## config.mk

```make
export PLATFORM = asap7
export DESIGN_NAME = setting_display_flat
export DESIGN_NICKNAME = d
export VERILOG_FILES = /design/src/rtl/setting_display_pkg.sv /design/src/rtl/setting_display_if.sv /design/src/rtl/setting_display_seg7_decode.sv /design/src/rtl/setting_display.sv /design/src/flat_wrapper.sv
export SDC_FILE = /design/constraint.sdc
export NUM_CORES = 1
export LEC_CHECK = 0
export BUFFER_PORTS_ARGS = -buffer_cell BUFx2_ASAP7_75t_R
export CAP_MARGIN = 25
export CORE_MARGIN = 1
export CORE_UTILIZATION = 52
export CORNER = TC
export CTS_CLUSTER_SIZE = 8
export DETAILED_ROUTE_END_ITERATION = 12
export HOLD_SLACK_MARGIN = 15.0
export PLACE_DENSITY = 0.73
export SYNTH_ARGS = -nofsm -noshare
export SYNTH_HDL_FRONTEND = slang
export SYNTH_SLANG_ARGS = --single-unit
```

## constraint.sdc

```tcl
# times in ps, capacitances in fF
create_clock -name clk -period 1049 [get_ports clk]
set_clock_uncertainty 10 [all_clocks]
set_input_delay 209.8 -clock clk [delete_from_list [all_inputs] [get_ports clk]]
set_output_delay 209.8 -clock clk [all_outputs]
set_load 3 [all_outputs]
```

## src/rtl/setting_display_pkg.sv

```systemverilog
// Shared constants and types for the settings display: segment patterns,
// settings field indices and the per-frame input snapshot.
package setting_display_pkg;

    localparam logic [7:0] SEG_0     = 8'hC0;
    localparam logic [7:0] SEG_1     = 8'hF9;
    localparam logic [7:0] SEG_2     = 8'hA4;
    localparam logic [7:0] SEG_3     = 8'hB0;
    localparam logic [7:0] SEG_4     = 8'h99;
    localparam logic [7:0] SEG_5     = 8'h92;
    localparam logic [7:0] SEG_6     = 8'h82;
    localparam logic [7:0] SEG_7     = 8'hF8;
    localparam logic [7:0] SEG_8     = 8'h80;
    localparam logic [7:0] SEG_9     = 8'h90;
    localparam logic [7:0] SEG_DASH  = 8'hBF;
    localparam logic [7:0] SEG_BLANK = 8'hFF;

    localparam logic [3:0] CODE_DASH  = 4'd10;
    localparam logic [3:0] CODE_BLANK = 4'd15;

    typedef enum logic [2:0] {
        FIELD_IDLE           = 3'd0,
        FIELD_PLAYER_COUNT   = 3'd1,
        FIELD_QUESTION_COUNT = 3'd2,
        FIELD_ANSWER_TIME    = 3'd3,
        FIELD_WIN_SCORE      = 3'd4,
        FIELD_SUCCESS_SCORE  = 3'd5,
        FIELD_FAIL_SCORE     = 3'd6
    } field_e;

    typedef struct packed {
        logic [2:0] view;
        logic [2:0] state;
        logic [2:0] player_count;
        logic [3:0] question_count;
        logic [6:0] answer_time;
        logic [6:0] win_score;
        logic [3:0] success_score;
        logic [3:0] fail_score;
    } snapshot_t;

    // A dark, idle snapshot so nothing is shown until the first frame boundary.
    localparam snapshot_t SNAP_RESET = '{
        view:           3'd1,
        state:          3'd0,
        player_count:   3'd0,
        question_count: 4'd0,
        answer_time:    7'd0,
        win_score:      7'd0,
        success_score:  4'd0,
        fail_score:     4'd0
    };

    function automatic logic field_has_value(input logic [2:0] state);
        return (state >= FIELD_PLAYER_COUNT) && (state <= FIELD_FAIL_SCORE);
    endfunction

    function automatic logic [6:0] selected_value(input snapshot_t snap);
        logic [6:0] v;
        v = 7'd0;
        case (snap.state)
            FIELD_PLAYER_COUNT:   v = {4'd0, snap.player_count};
            FIELD_QUESTION_COUNT: v = {3'd0, snap.question_count};
            FIELD_ANSWER_TIME:    v = snap.answer_time;
            FIELD_WIN_SCORE:      v = snap.win_score;
            FIELD_SUCCESS_SCORE:  v = {3'd0, snap.success_score};
            FIELD_FAIL_SCORE:     v = {3'd0, snap.fail_score};
            default:              v = 7'd0;
        endcase
        return v;
    endfunction

endpackage

```

## src/rtl/setting_display_if.sv

```systemverilog
// Settings inputs and multiplexed 7-segment outputs of the settings display.
interface setting_display_if;

    logic [2:0] view;
    logic [2:0] state;
    logic [2:0] player_count;
    logic [3:0] question_count;
    logic [6:0] answer_time;
    logic [6:0] win_score;
    logic [3:0] success_score;
    logic [3:0] fail_score;
    logic [7:0] seg_en;
    logic [7:0] seg_out;

    modport master (
        output view, state, player_count, question_count,
        output answer_time, win_score, success_score, fail_score,
        input  seg_en, seg_out
    );

    modport slave (
        input  view, state, player_count, question_count,
        input  answer_time, win_score, success_score, fail_score,
        output seg_en, seg_out
    );

endinterface

```

## src/rtl/setting_display_seg7_decode.sv

```systemverilog
// Digit code to active-low segment pattern; code 10 is a dash, 11..15 blank.
module seg7_decode
    import setting_display_pkg::*;
(
    input  logic [3:0] code,
    output logic [7:0] pattern
);

    always_comb begin
        pattern = SEG_BLANK;
        case (code)
            4'd0:    pattern = SEG_0;
            4'd1:    pattern = SEG_1;
            4'd2:    pattern = SEG_2;
            4'd3:    pattern = SEG_3;
            4'd4:    pattern = SEG_4;
            4'd5:    pattern = SEG_5;
            4'd6:    pattern = SEG_6;
            4'd7:    pattern = SEG_7;
            4'd8:    pattern = SEG_8;
            4'd9:    pattern = SEG_9;
            4'd10:   pattern = SEG_DASH;
            default: pattern = SEG_BLANK;
        endcase
    end

endmodule

```

## src/rtl/setting_display.sv

```systemverilog
// Multiplexed 8-digit settings page: scans one digit per SCAN_DIV cycles,
// snapshots the inputs at each frame boundary and blinks the value field.
module setting_display
    import setting_display_pkg::*;
#(
    parameter int SCAN_DIV     = 50000,
    parameter int BLINK_FRAMES = 25
) (
    input  logic             clk,
    input  logic             rst,
    setting_display_if.slave bus
);

    localparam int SCAN_W  = (SCAN_DIV > 1) ? $clog2(SCAN_DIV) : 1;
    localparam int FRAME_W = (BLINK_FRAMES > 1) ? $clog2(BLINK_FRAMES) : 1;
    localparam logic [SCAN_W-1:0]  SCAN_LAST  = SCAN_W'(SCAN_DIV - 1);
    localparam logic [FRAME_W-1:0] FRAME_LAST = FRAME_W'(BLINK_FRAMES - 1);

    logic [SCAN_W-1:0]  scan_cnt;
    logic [2:0]         idx;
    logic [FRAME_W-1:0] frame_cnt;
    logic               blink_on;
    snapshot_t          snap;
    logic [7:0]         seg_en_q;
    logic [7:0]         seg_out_q;

    logic               wrap;
    logic               frame_edge;
    logic [2:0]         idx_next;
    snapshot_t          live;
    snapshot_t          snap_next;
    logic               blink_next;
    logic [FRAME_W-1:0] frame_next;
    logic [6:0]         value;
    logic               has_value;
    logic [3:0]         tens;
    logic [3:0]         units;
    logic               dark;
    logic [3:0]         digit_code;
    logic [7:0]         digit_pattern;

    assign wrap       = (scan_cnt == SCAN_LAST);
    assign idx_next   = idx + 3'd1;
    assign frame_edge = wrap && (idx == 3'd7);

    assign live = '{
        view:           bus.view,
        state:          bus.state,
        player_count:   bus.player_count,
        question_count: bus.question_count,
        answer_time:    bus.answer_time,
        win_score:      bus.win_score,
        success_score:  bus.success_score,
        fail_score:     bus.fail_score
    };

    // The frame starting at this edge already uses the new snapshot and blink phase.
    always_comb begin
        snap_next  = snap;
        blink_next = blink_on;
        frame_next = frame_cnt;
        if (frame_edge) begin
            snap_next = live;
            if (live.state != snap.state) begin
                blink_next = 1'b1;
                frame_next = '0;
            end else if (frame_cnt == FRAME_LAST) begin
                blink_next = ~blink_on;
                frame_next = '0;
            end else begin
                frame_next = frame_cnt + FRAME_W'(1);
            end
        end
    end

    assign value     = selected_value(snap_next);
    assign has_value = field_has_value(snap_next.state);
    assign tens      = 4'(value / 7'd10);
    assign units     = 4'(value % 7'd10);
    assign dark      = (snap_next.view != 3'd0);

    always_comb begin
        digit_code = CODE_BLANK;
        case (idx_next)
            3'd7: digit_code = {1'b0, snap_next.state};
            3'd6: digit_code = CODE_DASH;
            3'd1: begin
                if (has_value && blink_next) begin
                    if (value > 7'd99)     digit_code = CODE_DASH;
                    else if (value > 7'd9) digit_code = tens;
                    else                   digit_code = CODE_BLANK;
                end
            end
            3'd0: begin
                if (has_value && blink_next) begin
                    if (value > 7'd99) digit_code = CODE_DASH;
                    else               digit_code = units;
                end
            end
            default: digit_code = CODE_BLANK;
        endcase
    end

    seg7_decode u_decode (
        .code    (digit_code),
        .pattern (digit_pattern)
    );

    always_ff @(posedge clk or negedge rst) begin
        if (!rst) begin
            scan_cnt  <= '0;
            idx       <= 3'd0;
            frame_cnt <= '0;
            blink_on  <= 1'b1;
            snap      <= SNAP_RESET;
            seg_en_q  <= 8'hFF;
            seg_out_q <= SEG_BLANK;
        end else begin
            snap      <= snap_next;
            blink_on  <= blink_next;
            frame_cnt <= frame_next;
            if (wrap) begin
                scan_cnt <= '0;
                idx      <= idx_next;
                if (dark) begin
                    seg_en_q  <= 8'hFF;
                    seg_out_q <= SEG_BLANK;
                end else begin
                    seg_en_q  <= ~(8'd1 << idx_next);
                    seg_out_q <= digit_pattern;
                end
            end else begin
                scan_cnt <= scan_cnt + SCAN_W'(1);
            end
        end
    end

    assign bus.seg_en  = seg_en_q;
    assign bus.seg_out = seg_out_q;

endmodule

```

## src/flat_wrapper.sv

```systemverilog
// flat-port wrapper written by rule: the top's interface ports become plain ports
module setting_display_flat import setting_display_pkg::*;
#(
    parameter int SCAN_DIV     = 50000,
    parameter int BLINK_FRAMES = 25
)
  (clk, rst, bus_view, bus_state, bus_player_count, bus_question_count, bus_answer_time, bus_win_score, bus_success_score, bus_fail_score, bus_seg_en, bus_seg_out);
  setting_display_if bus_i ();
  input  logic clk;
  input  logic rst;
  input wire logic [$bits(bus_i.view)-1:0] bus_view;
  input wire logic [$bits(bus_i.state)-1:0] bus_state;
  input wire logic [$bits(bus_i.player_count)-1:0] bus_player_count;
  input wire logic [$bits(bus_i.question_count)-1:0] bus_question_count;
  input wire logic [$bits(bus_i.answer_time)-1:0] bus_answer_time;
  input wire logic [$bits(bus_i.win_score)-1:0] bus_win_score;
  input wire logic [$bits(bus_i.success_score)-1:0] bus_success_score;
  input wire logic [$bits(bus_i.fail_score)-1:0] bus_fail_score;
  output wire logic [$bits(bus_i.seg_en)-1:0] bus_seg_en;
  output wire logic [$bits(bus_i.seg_out)-1:0] bus_seg_out;
  assign bus_i.view = bus_view;
  assign bus_i.state = bus_state;
  assign bus_i.player_count = bus_player_count;
  assign bus_i.question_count = bus_question_count;
  assign bus_i.answer_time = bus_answer_time;
  assign bus_i.win_score = bus_win_score;
  assign bus_i.success_score = bus_success_score;
  assign bus_i.fail_score = bus_fail_score;
  assign bus_seg_en = bus_i.seg_en;
  assign bus_seg_out = bus_i.seg_out;
  setting_display #(.SCAN_DIV(SCAN_DIV), .BLINK_FRAMES(BLINK_FRAMES)) u_core (.clk(clk), .rst(rst), .bus(bus_i));
endmodule
```

==> results of run 1 <==
[worst max-delay path: stages, from the launching register on]
cell         delay (ps)
DFFASRHQNx1          81
OR4x2                65
OR5x1                68
OR4x2                66
AO21x2               45
INVx2                30
AND2x2               27
AO32x2               54
NAND2x1              30
OA222x2              42
AO21x1               28
AO21x1               25
XNOR2x2              30
AO21x1               53
AND2x2               35
OA21x2               22
OA31x2               26
[through the flow]
step / instance area [um^2] / hold slack, ps / worst slack, ps / util, %
2_1_floorplan: 74.7 / 46.1 / 361 / -
3_3_place_gp: 78.6 / 48.4 / 284 / 58.0
3_5_place_dp: 78.6 / 48.4 / 277 / 58.0
4_1_cts: 80.3 / 47.4 / 291 / 59.3
5_1_grt: 80.3 / 48.9 / 266 / 59.3
6_report: 80.3 / 47.4 / 287 / 59.3
[state kept, by name, summed over array words and instances (netlist names)]
| signal | cells |
|---|---|
| u_core.snap | 35 |
| u_core.frame_cnt | 5 |
| u_core.blink_on | 1 |
| u_core.bus.seg_en | 8 |
| u_core.idx | 3 |
| u_core.bus.seg_out | 7 |
| u_core.scan_cnt | 16 |
[report_power, final]
group	total, W	internal, W	switching, W	leakage (nW)
Sequential	0.0000512	0.0000512	0	11.7
Clock	0.0000571	0.0000249	0.0000322	2.11
Combinational	0.00000803	0.00000257	0.00000540	54.0
[routing by layer]
layer  global-route usage [%]  vias up
M1                          -     2002
M4                       2.52       46
M6                          0        0
M2                       21.9     2904
M5                       3.19        0
M7                          0        -
M3                       18.3      354
[worst max-delay path by stage]
stage / start / end / slack, ps
after floorplan: u_core.scan_cnt[0]$_DFF_PN0_ / u_core.bus.seg_out[3]$_DFFE_PN1P_ / 361
after global placement: bus_state[1] / u_core.bus.seg_out[1]$_DFFE_PN1P_ / 284
after detailed placement: bus_state[1] / u_core.bus.seg_out[1]$_DFFE_PN1P_ / 277
after CTS: u_core.scan_cnt[0]$_DFF_PN0_ / u_core.bus.seg_out[3]$_DFFE_PN1P_ / 291
after global routing: u_core.scan_cnt[0]$_DFF_PN0_ / u_core.bus.seg_out[3]$_DFFE_PN1P_ / 266
final: u_core.scan_cnt[0]$_DFF_PN0_ / u_core.bus.seg_out[3]$_DFFE_PN1P_ / 287
[cells in the final DEF (no fill, tap or decap), drive strengths merged, types with 5 or more instances in the layout]
| cell type | n |
|---|---|
| AND2 | 34 |
| AND3 | 20 |
| AND4 | 10 |
| AND5 | 16 |
| AO21 | 46 |
| AO32 | 5 |
| AOI21 | 11 |
| BUF | 65 |
| DFFASRHQN | 75 |
| INV | 76 |
| NAND2 | 38 |
| NOR2 | 19 |
| OA21 | 44 |
| OA211 | 9 |
| OR2 | 10 |
| OR3 | 13 |
| OR4 | 27 |
| OR5 | 10 |
| TIEHI | 76 |
| XNOR2 | 16 |
| XOR2 | 6 |
[layout make-up]
type / instances / area share, %
Multi-Input combinational cell: 356 / 46.3
Sequential cell: 75 / 35.4
Timing Repair Buffer: 54 / 4.96
Tie cell: 76 / 4.14
Inverter: 71 / 3.98
Tap cell: 86 / 3.12
Clock buffer: 11 / 1.62
Clock inverter: 5 / 0.526
[cell families after synthesis]
| logic type | share of synthesized area, % |
|---|---|
| other | 0.0612 |
| flip-flops | 39.8 |
| AND/OR/NAND/NOR | 27.3 |
| buffers and inverters | 8.12 |
| XOR/XNOR | 4.96 |
| adder cells (fa/ha/maj) | 0.184 |
| AO/OA/AOI/OAI | 19.6 |
==> results.toml, run 1 <==
[outcome]
status = "complete, no violations"

[synthesis]
ys_warn_count = 1
synth_area_per_cell_um2 = 0.134
async_reset_ff_share_pct = 100
yosys_register_bits = 75
yosysTopAreaCell = "DFFASRHQNx1"
synth_area_leaders = "DFFASRHQNx1 40%, OA21x2 6.3%, AO21x1 5.3%"
syn_area_um2 = 71.4
synthFlopType = "DFFASRHQNx1"
ys_seq_area_share_pct = 39.8
yosysMostFrequentCell = "DFFASRHQNx1"
syn_inst = 533
synth_top_area_share_pct = 39.8
synth_commonest_cells = "75 x DFFASRHQNx1, 67 x INVx1, 44 x OA21x2"
ys_types = 47

[sta]
setup_viol = 0
report.final.slew_viol_count = 0
max_freq_mhz = 1310
relSlewSlack_pct = 47.5
grt_setup_unrepaired = "false"
tns_ps = 0
worst_pin_slew_ps = 168
min_period_over_period_pct = 72.7
hold_violations = 0
period_minus_slack_ps = 762

[setup_path]
end_kind = "flop"
r2r_cells = 16
cp-start-kind = "flop"
r2r-start = "u_core.scan_cnt[0]$_DFF_PN0_"
worstReg2RegEnd = "u_core.bus.seg_out[3]$_DFFE_PN1P_"
crit_fanout = 14
r2r_slack_ps = 287
path_class = "reg2reg"
crit_required_ps = 1088
arrival_ps = 801

[detailed_routing]
antenna_left = 0
wl_m2_um = 534
highest_layer = "M5"
drt_iter0_drc = 107
dr_wl_m4_um = 133
firstDrtPassIters = 3
drt-vias-per-instance = 7.23
dr_wl_m3_um = 703
routedWlPerCell_um = 1.94
vias = 5306
routed_wl_um = 1420
drc_errors = 0

[cts]
cts_buffer_depth = 2
cts-resized-gates = 0
cts.reportedPaths.clkPinSlew_ps = 25
cts_root_buf = "BUFx4"
cts_buffers = 9
htreeDepth = 3
post-cts-setup-buffers = 0
clkSinkCount = 75
cts_hold_buf = 0
cts_tree = "done"
clk_latency_ps = 65

[finish]
multiInputGateArea_um2 = 37.2
fill_cells = 757
antenna_cells = 0
area_delta_synth_final_pct = 12.4
instances_no_fill = 734
fin_nets = 680
drive_above_1_share_pct = 32.1
ff_latch_area_um2 = 28.4

[job]
max_cap_violations = 0

[global_route]
grt_pass1_vias = 4906
grt_max_degree = 49
overflow = 0
track_usage_pct = 9.34
grt_pass1_wl_um = 2330

[floorplan]
boundaryPins = 53
core_region_area_um2 = 135
dieArea_um2 = 188
fp.dieH_um = 13.7
num_rows = 43
fp.dieW_um = 13.7
start_util_pct = 52.8

[place]
dp_cells = 718
portBuffers = 51
gp_congestion = 0.551
hpwlAfterDp_um = 1050

[hold_path]
hp-class = "reg2reg"
whs_endpoint = "u_core.bus.seg_en[7]$_DFFE_PN1P_"
min-delay-start = "u_core.bus.seg_en[7]$_DFFE_PN1P_"
worstHoldPathCells = 1

[power]
p_leak_nw = 67.8
ir_drop_mv = 0.662
pwr_density_cell_nw_per_um2 = 1450
total_power_w = 0.000116
No activity file was read; power rests on OpenSTA's default activity.
==> run 2: changes to the inputs <==
--- a/config.mk
+++ b/config.mk
@@ -13,7 +13,7 @@
 export CTS_CLUSTER_SIZE = 8
 export DETAILED_ROUTE_END_ITERATION = 12
 export HOLD_SLACK_MARGIN = 15.0
-export PLACE_DENSITY = 0.73
+export PLACE_DENSITY = 0.76
 export SYNTH_ARGS = -nofsm -noshare
 export SYNTH_HDL_FRONTEND = slang
 export SYNTH_SLANG_ARGS = --single-unit
==> constraint.sdc (replaced) <==
# times in ps, capacitances in fF
create_clock -name clk -period 614 [get_ports clk]
set_clock_uncertainty 10 [all_clocks]
set_input_delay 122.8 -clock clk [delete_from_list [all_inputs] [get_ports clk]]
set_output_delay 122.8 -clock clk [all_outputs]
set_load 3 [all_outputs]
==> results.toml, run 2 (same netlist as run 1, synthesis figures left out) <==
[setup_path]
cp_cell_sequence = "OR4x2 > OR5x1 > OR4x2 > BUFx3 > OR4x1 > AND4x1 > OA211x2 > BUFx3 > NOR2x1 > OR4x1 > AND3x1 > XNOR2x2 > XNOR2x2 > AO21x2 > BUFx3 > NOR2x1 > OA22x2 > OA21x2"
worstReg2RegEnd = "u_core.bus.seg_out[2]$_DFFE_PN1P_"
cp-start-kind = "flop"
r2r-start = "u_core.scan_cnt[3]$_DFF_PN0_"
worstSetupPathDepth = 18
critPathTopFamily = "simple AND/OR/NAND/NOR gates"
cpPeakStageDelay_ps = 65
crit_start = "u_core.scan_cnt[3]$_DFF_PN0_"
path_buf_inv = 3
crit_required_ps = 653
endpoint = "u_core.bus.seg_out[2]$_DFFE_PN1P_"
crit_top_cell = "BUFx3"
arrival_ps = 687
r2r_slack_ps = -34
end_kind = "flop"
r2r_cells = 18
crit_fanout = 8
slowest_stage = "DFFASRHQNx1"
path_class = "reg2reg"

[floorplan]
fp.dieW_um = 13.7
boundaryPins = 53
start_util_pct = 52.8
dieArea_um2 = 188
num_rows = 43
fp.dieH_um = 13.7
core_region_area_um2 = 135

[sta]
tns_ps = -185
grt_setup_unrepaired = "true"
max_freq_mhz = 1540
relSlewSlack_pct = 34.4
hold_violations = 0
worst_pin_slew_ps = 210
period_minus_slack_ps = 648
min_period_over_period_pct = 106
setup_ws_ps = -33.9
setup_viol = 7
whs_ps = 47.9
report.final.slew_viol_count = 0

[global_route]
track_usage_pct = 10.4
grt_pass1_wl_um = 2610
grt_max_degree = 44
grt_pass1_vias = 5562
overflow = 0

[cts]
cts_root_buf = "BUFx4"
clkSinkCount = 75
cts_tree = "done"
cts_buffer_depth = 2
cts.reportedPaths.clkPinSlew_ps = 26
cts_buffers = 9
cts_hold_buf = 0
htreeDepth = 3
clk_latency_ps = 66

[finish]
final_common_cell = "BUFx3"
fin_util_pct = 67.5
final_cell_mix = "106 x BUFx3, 76 x TIEHIx1, 75 x DFFASRHQNx1, 67 x INVx1, 52 x BUFx2"
largest_register_ffs = 35
area_delta_synth_final_pct = 28.0
antenna_cells = 0
instances_no_fill = 849
drive_above_1_share_pct = 43.3
regMostFlops = "u_core.snap"
fin_nets = 795

[job]
max_cap_violations = 0

[detailed_routing]
vias = 5859
drt_iter0_drc = 151
routed_wl_um = 1580
antenna_left = 0
drc_errors = 0
routedWlPerCell_um = 1.86
firstDrtPassIters = 4
drt-vias-per-instance = 6.90

[outcome]
status = "finished, violations left"
violations = "setup timing"

[place]
dp_slack_ps = -47.1
gp_congestion = 0.559
dp_cells = 817
portBuffers = 51
hpwlAfterDp_um = 1200

[power]
pwr_density_cell_nw_per_um2 = 2170
seq_power_share_pct = 44.2
internal_power_w = 0.000131
ir_drop_mv = 1.26
sw_frac_of_total_pct = 33.7
switchingPower_w = 0.0000668
p_leak_nw = 93.1
clkPwrFrac_pct = 48.4
power_frac_comb_pct = 7.4

[hold_path]
worstHoldPathCells = 1
hp-class = "reg2reg"
[run 2: how the worst min path moves through the flow]
stage | slack, ps | startpoint | to
floorplan | 46 | u_core.bus.seg_en[1]$_DFFE_PN1P_ | u_core.bus.seg_en[1]$_DFFE_PN1P_
global placement | 49 | u_core.bus.seg_en[5]$_DFFE_PN1P_ | u_core.bus.seg_en[5]$_DFFE_PN1P_
detailed placement | 49 | u_core.bus.seg_en[6]$_DFFE_PN1P_ | u_core.bus.seg_en[6]$_DFFE_PN1P_
CTS | 48 | u_core.bus.seg_en[6]$_DFFE_PN1P_ | u_core.bus.seg_en[6]$_DFFE_PN1P_
global route | 48 | u_core.bus.seg_en[6]$_DFFE_PN1P_ | u_core.bus.seg_en[6]$_DFFE_PN1P_
finish | 48 | u_core.bus.seg_en[6]$_DFFE_PN1P_ | u_core.bus.seg_en[6]$_DFFE_PN1P_
[run 2: power groups by stage]
stage	clock, W	combinational [W]	sequential, W
final	0.0000960	0.0000146	0.0000875
after CTS	0.0000973	0.0000145	0.0000875
after global placement	0	0.0000144	0.0000905
after detailed placement	0	0.0000145	0.0000905
after global routing	0.000102	0.0000158	0.0000874
after floorplan	0	0.00000539	0.0000905
[run 2: layout make-up]
type                    count  area, um^2
inverters                  71        3.21
clock buffers              10        1.12
repair buffers            166        14.2
flip-flops and latches     75        28.4
well taps                  86        2.51
clock inverters             6       0.773
multi-input cells         359        37.9
fillers                   710        44.0
tie cells                  76        3.32
[run 2: worst reg2reg max path, stage delays in order (launching register included)]
cell         delay [ps]
DFFASRHQNx1          65
OR4x2                52
OR5x1                44
OR4x2                59
BUFx3                28
OR4x1                37
AND4x1               19
OA211x2              52
BUFx3                30
NOR2x1                9
OR4x1                18
AND3x1               33
XNOR2x2              39
XNOR2x2              29
AO21x2               33
BUFx3                24
NOR2x1                9
OA22x2               22
OA21x2               20
[run 2: per-stage QoR]
stage,area (um^2),power (W)
after floorplan,75.1,0.0000959
after global placement,87.6,0.000105
after detailed placement,87.6,0.000105
after CTS,90.8,0.000199
after global routing,91.5,0.000205
final,91.5,0.000198
[run 2: timing repair]
item,CTS,global route
resized for setup,11,4
setup buffers,7,5
gates cloned,3,1
endpoints found under the setup margin,7,7
pin swaps,9,12
[run 2: per-layer routing]
metal / vias up / track usage (%) / wire [um]
M4: 48 / 1.94 / 143
M5: 0 / 3.52 / 50
M2: 3211 / 24.1 / 578
M6: 0 / 0 / 0
M7: - / 0 / 0
M1: 2239 / - / -
M3: 361 / 21.4 / 802
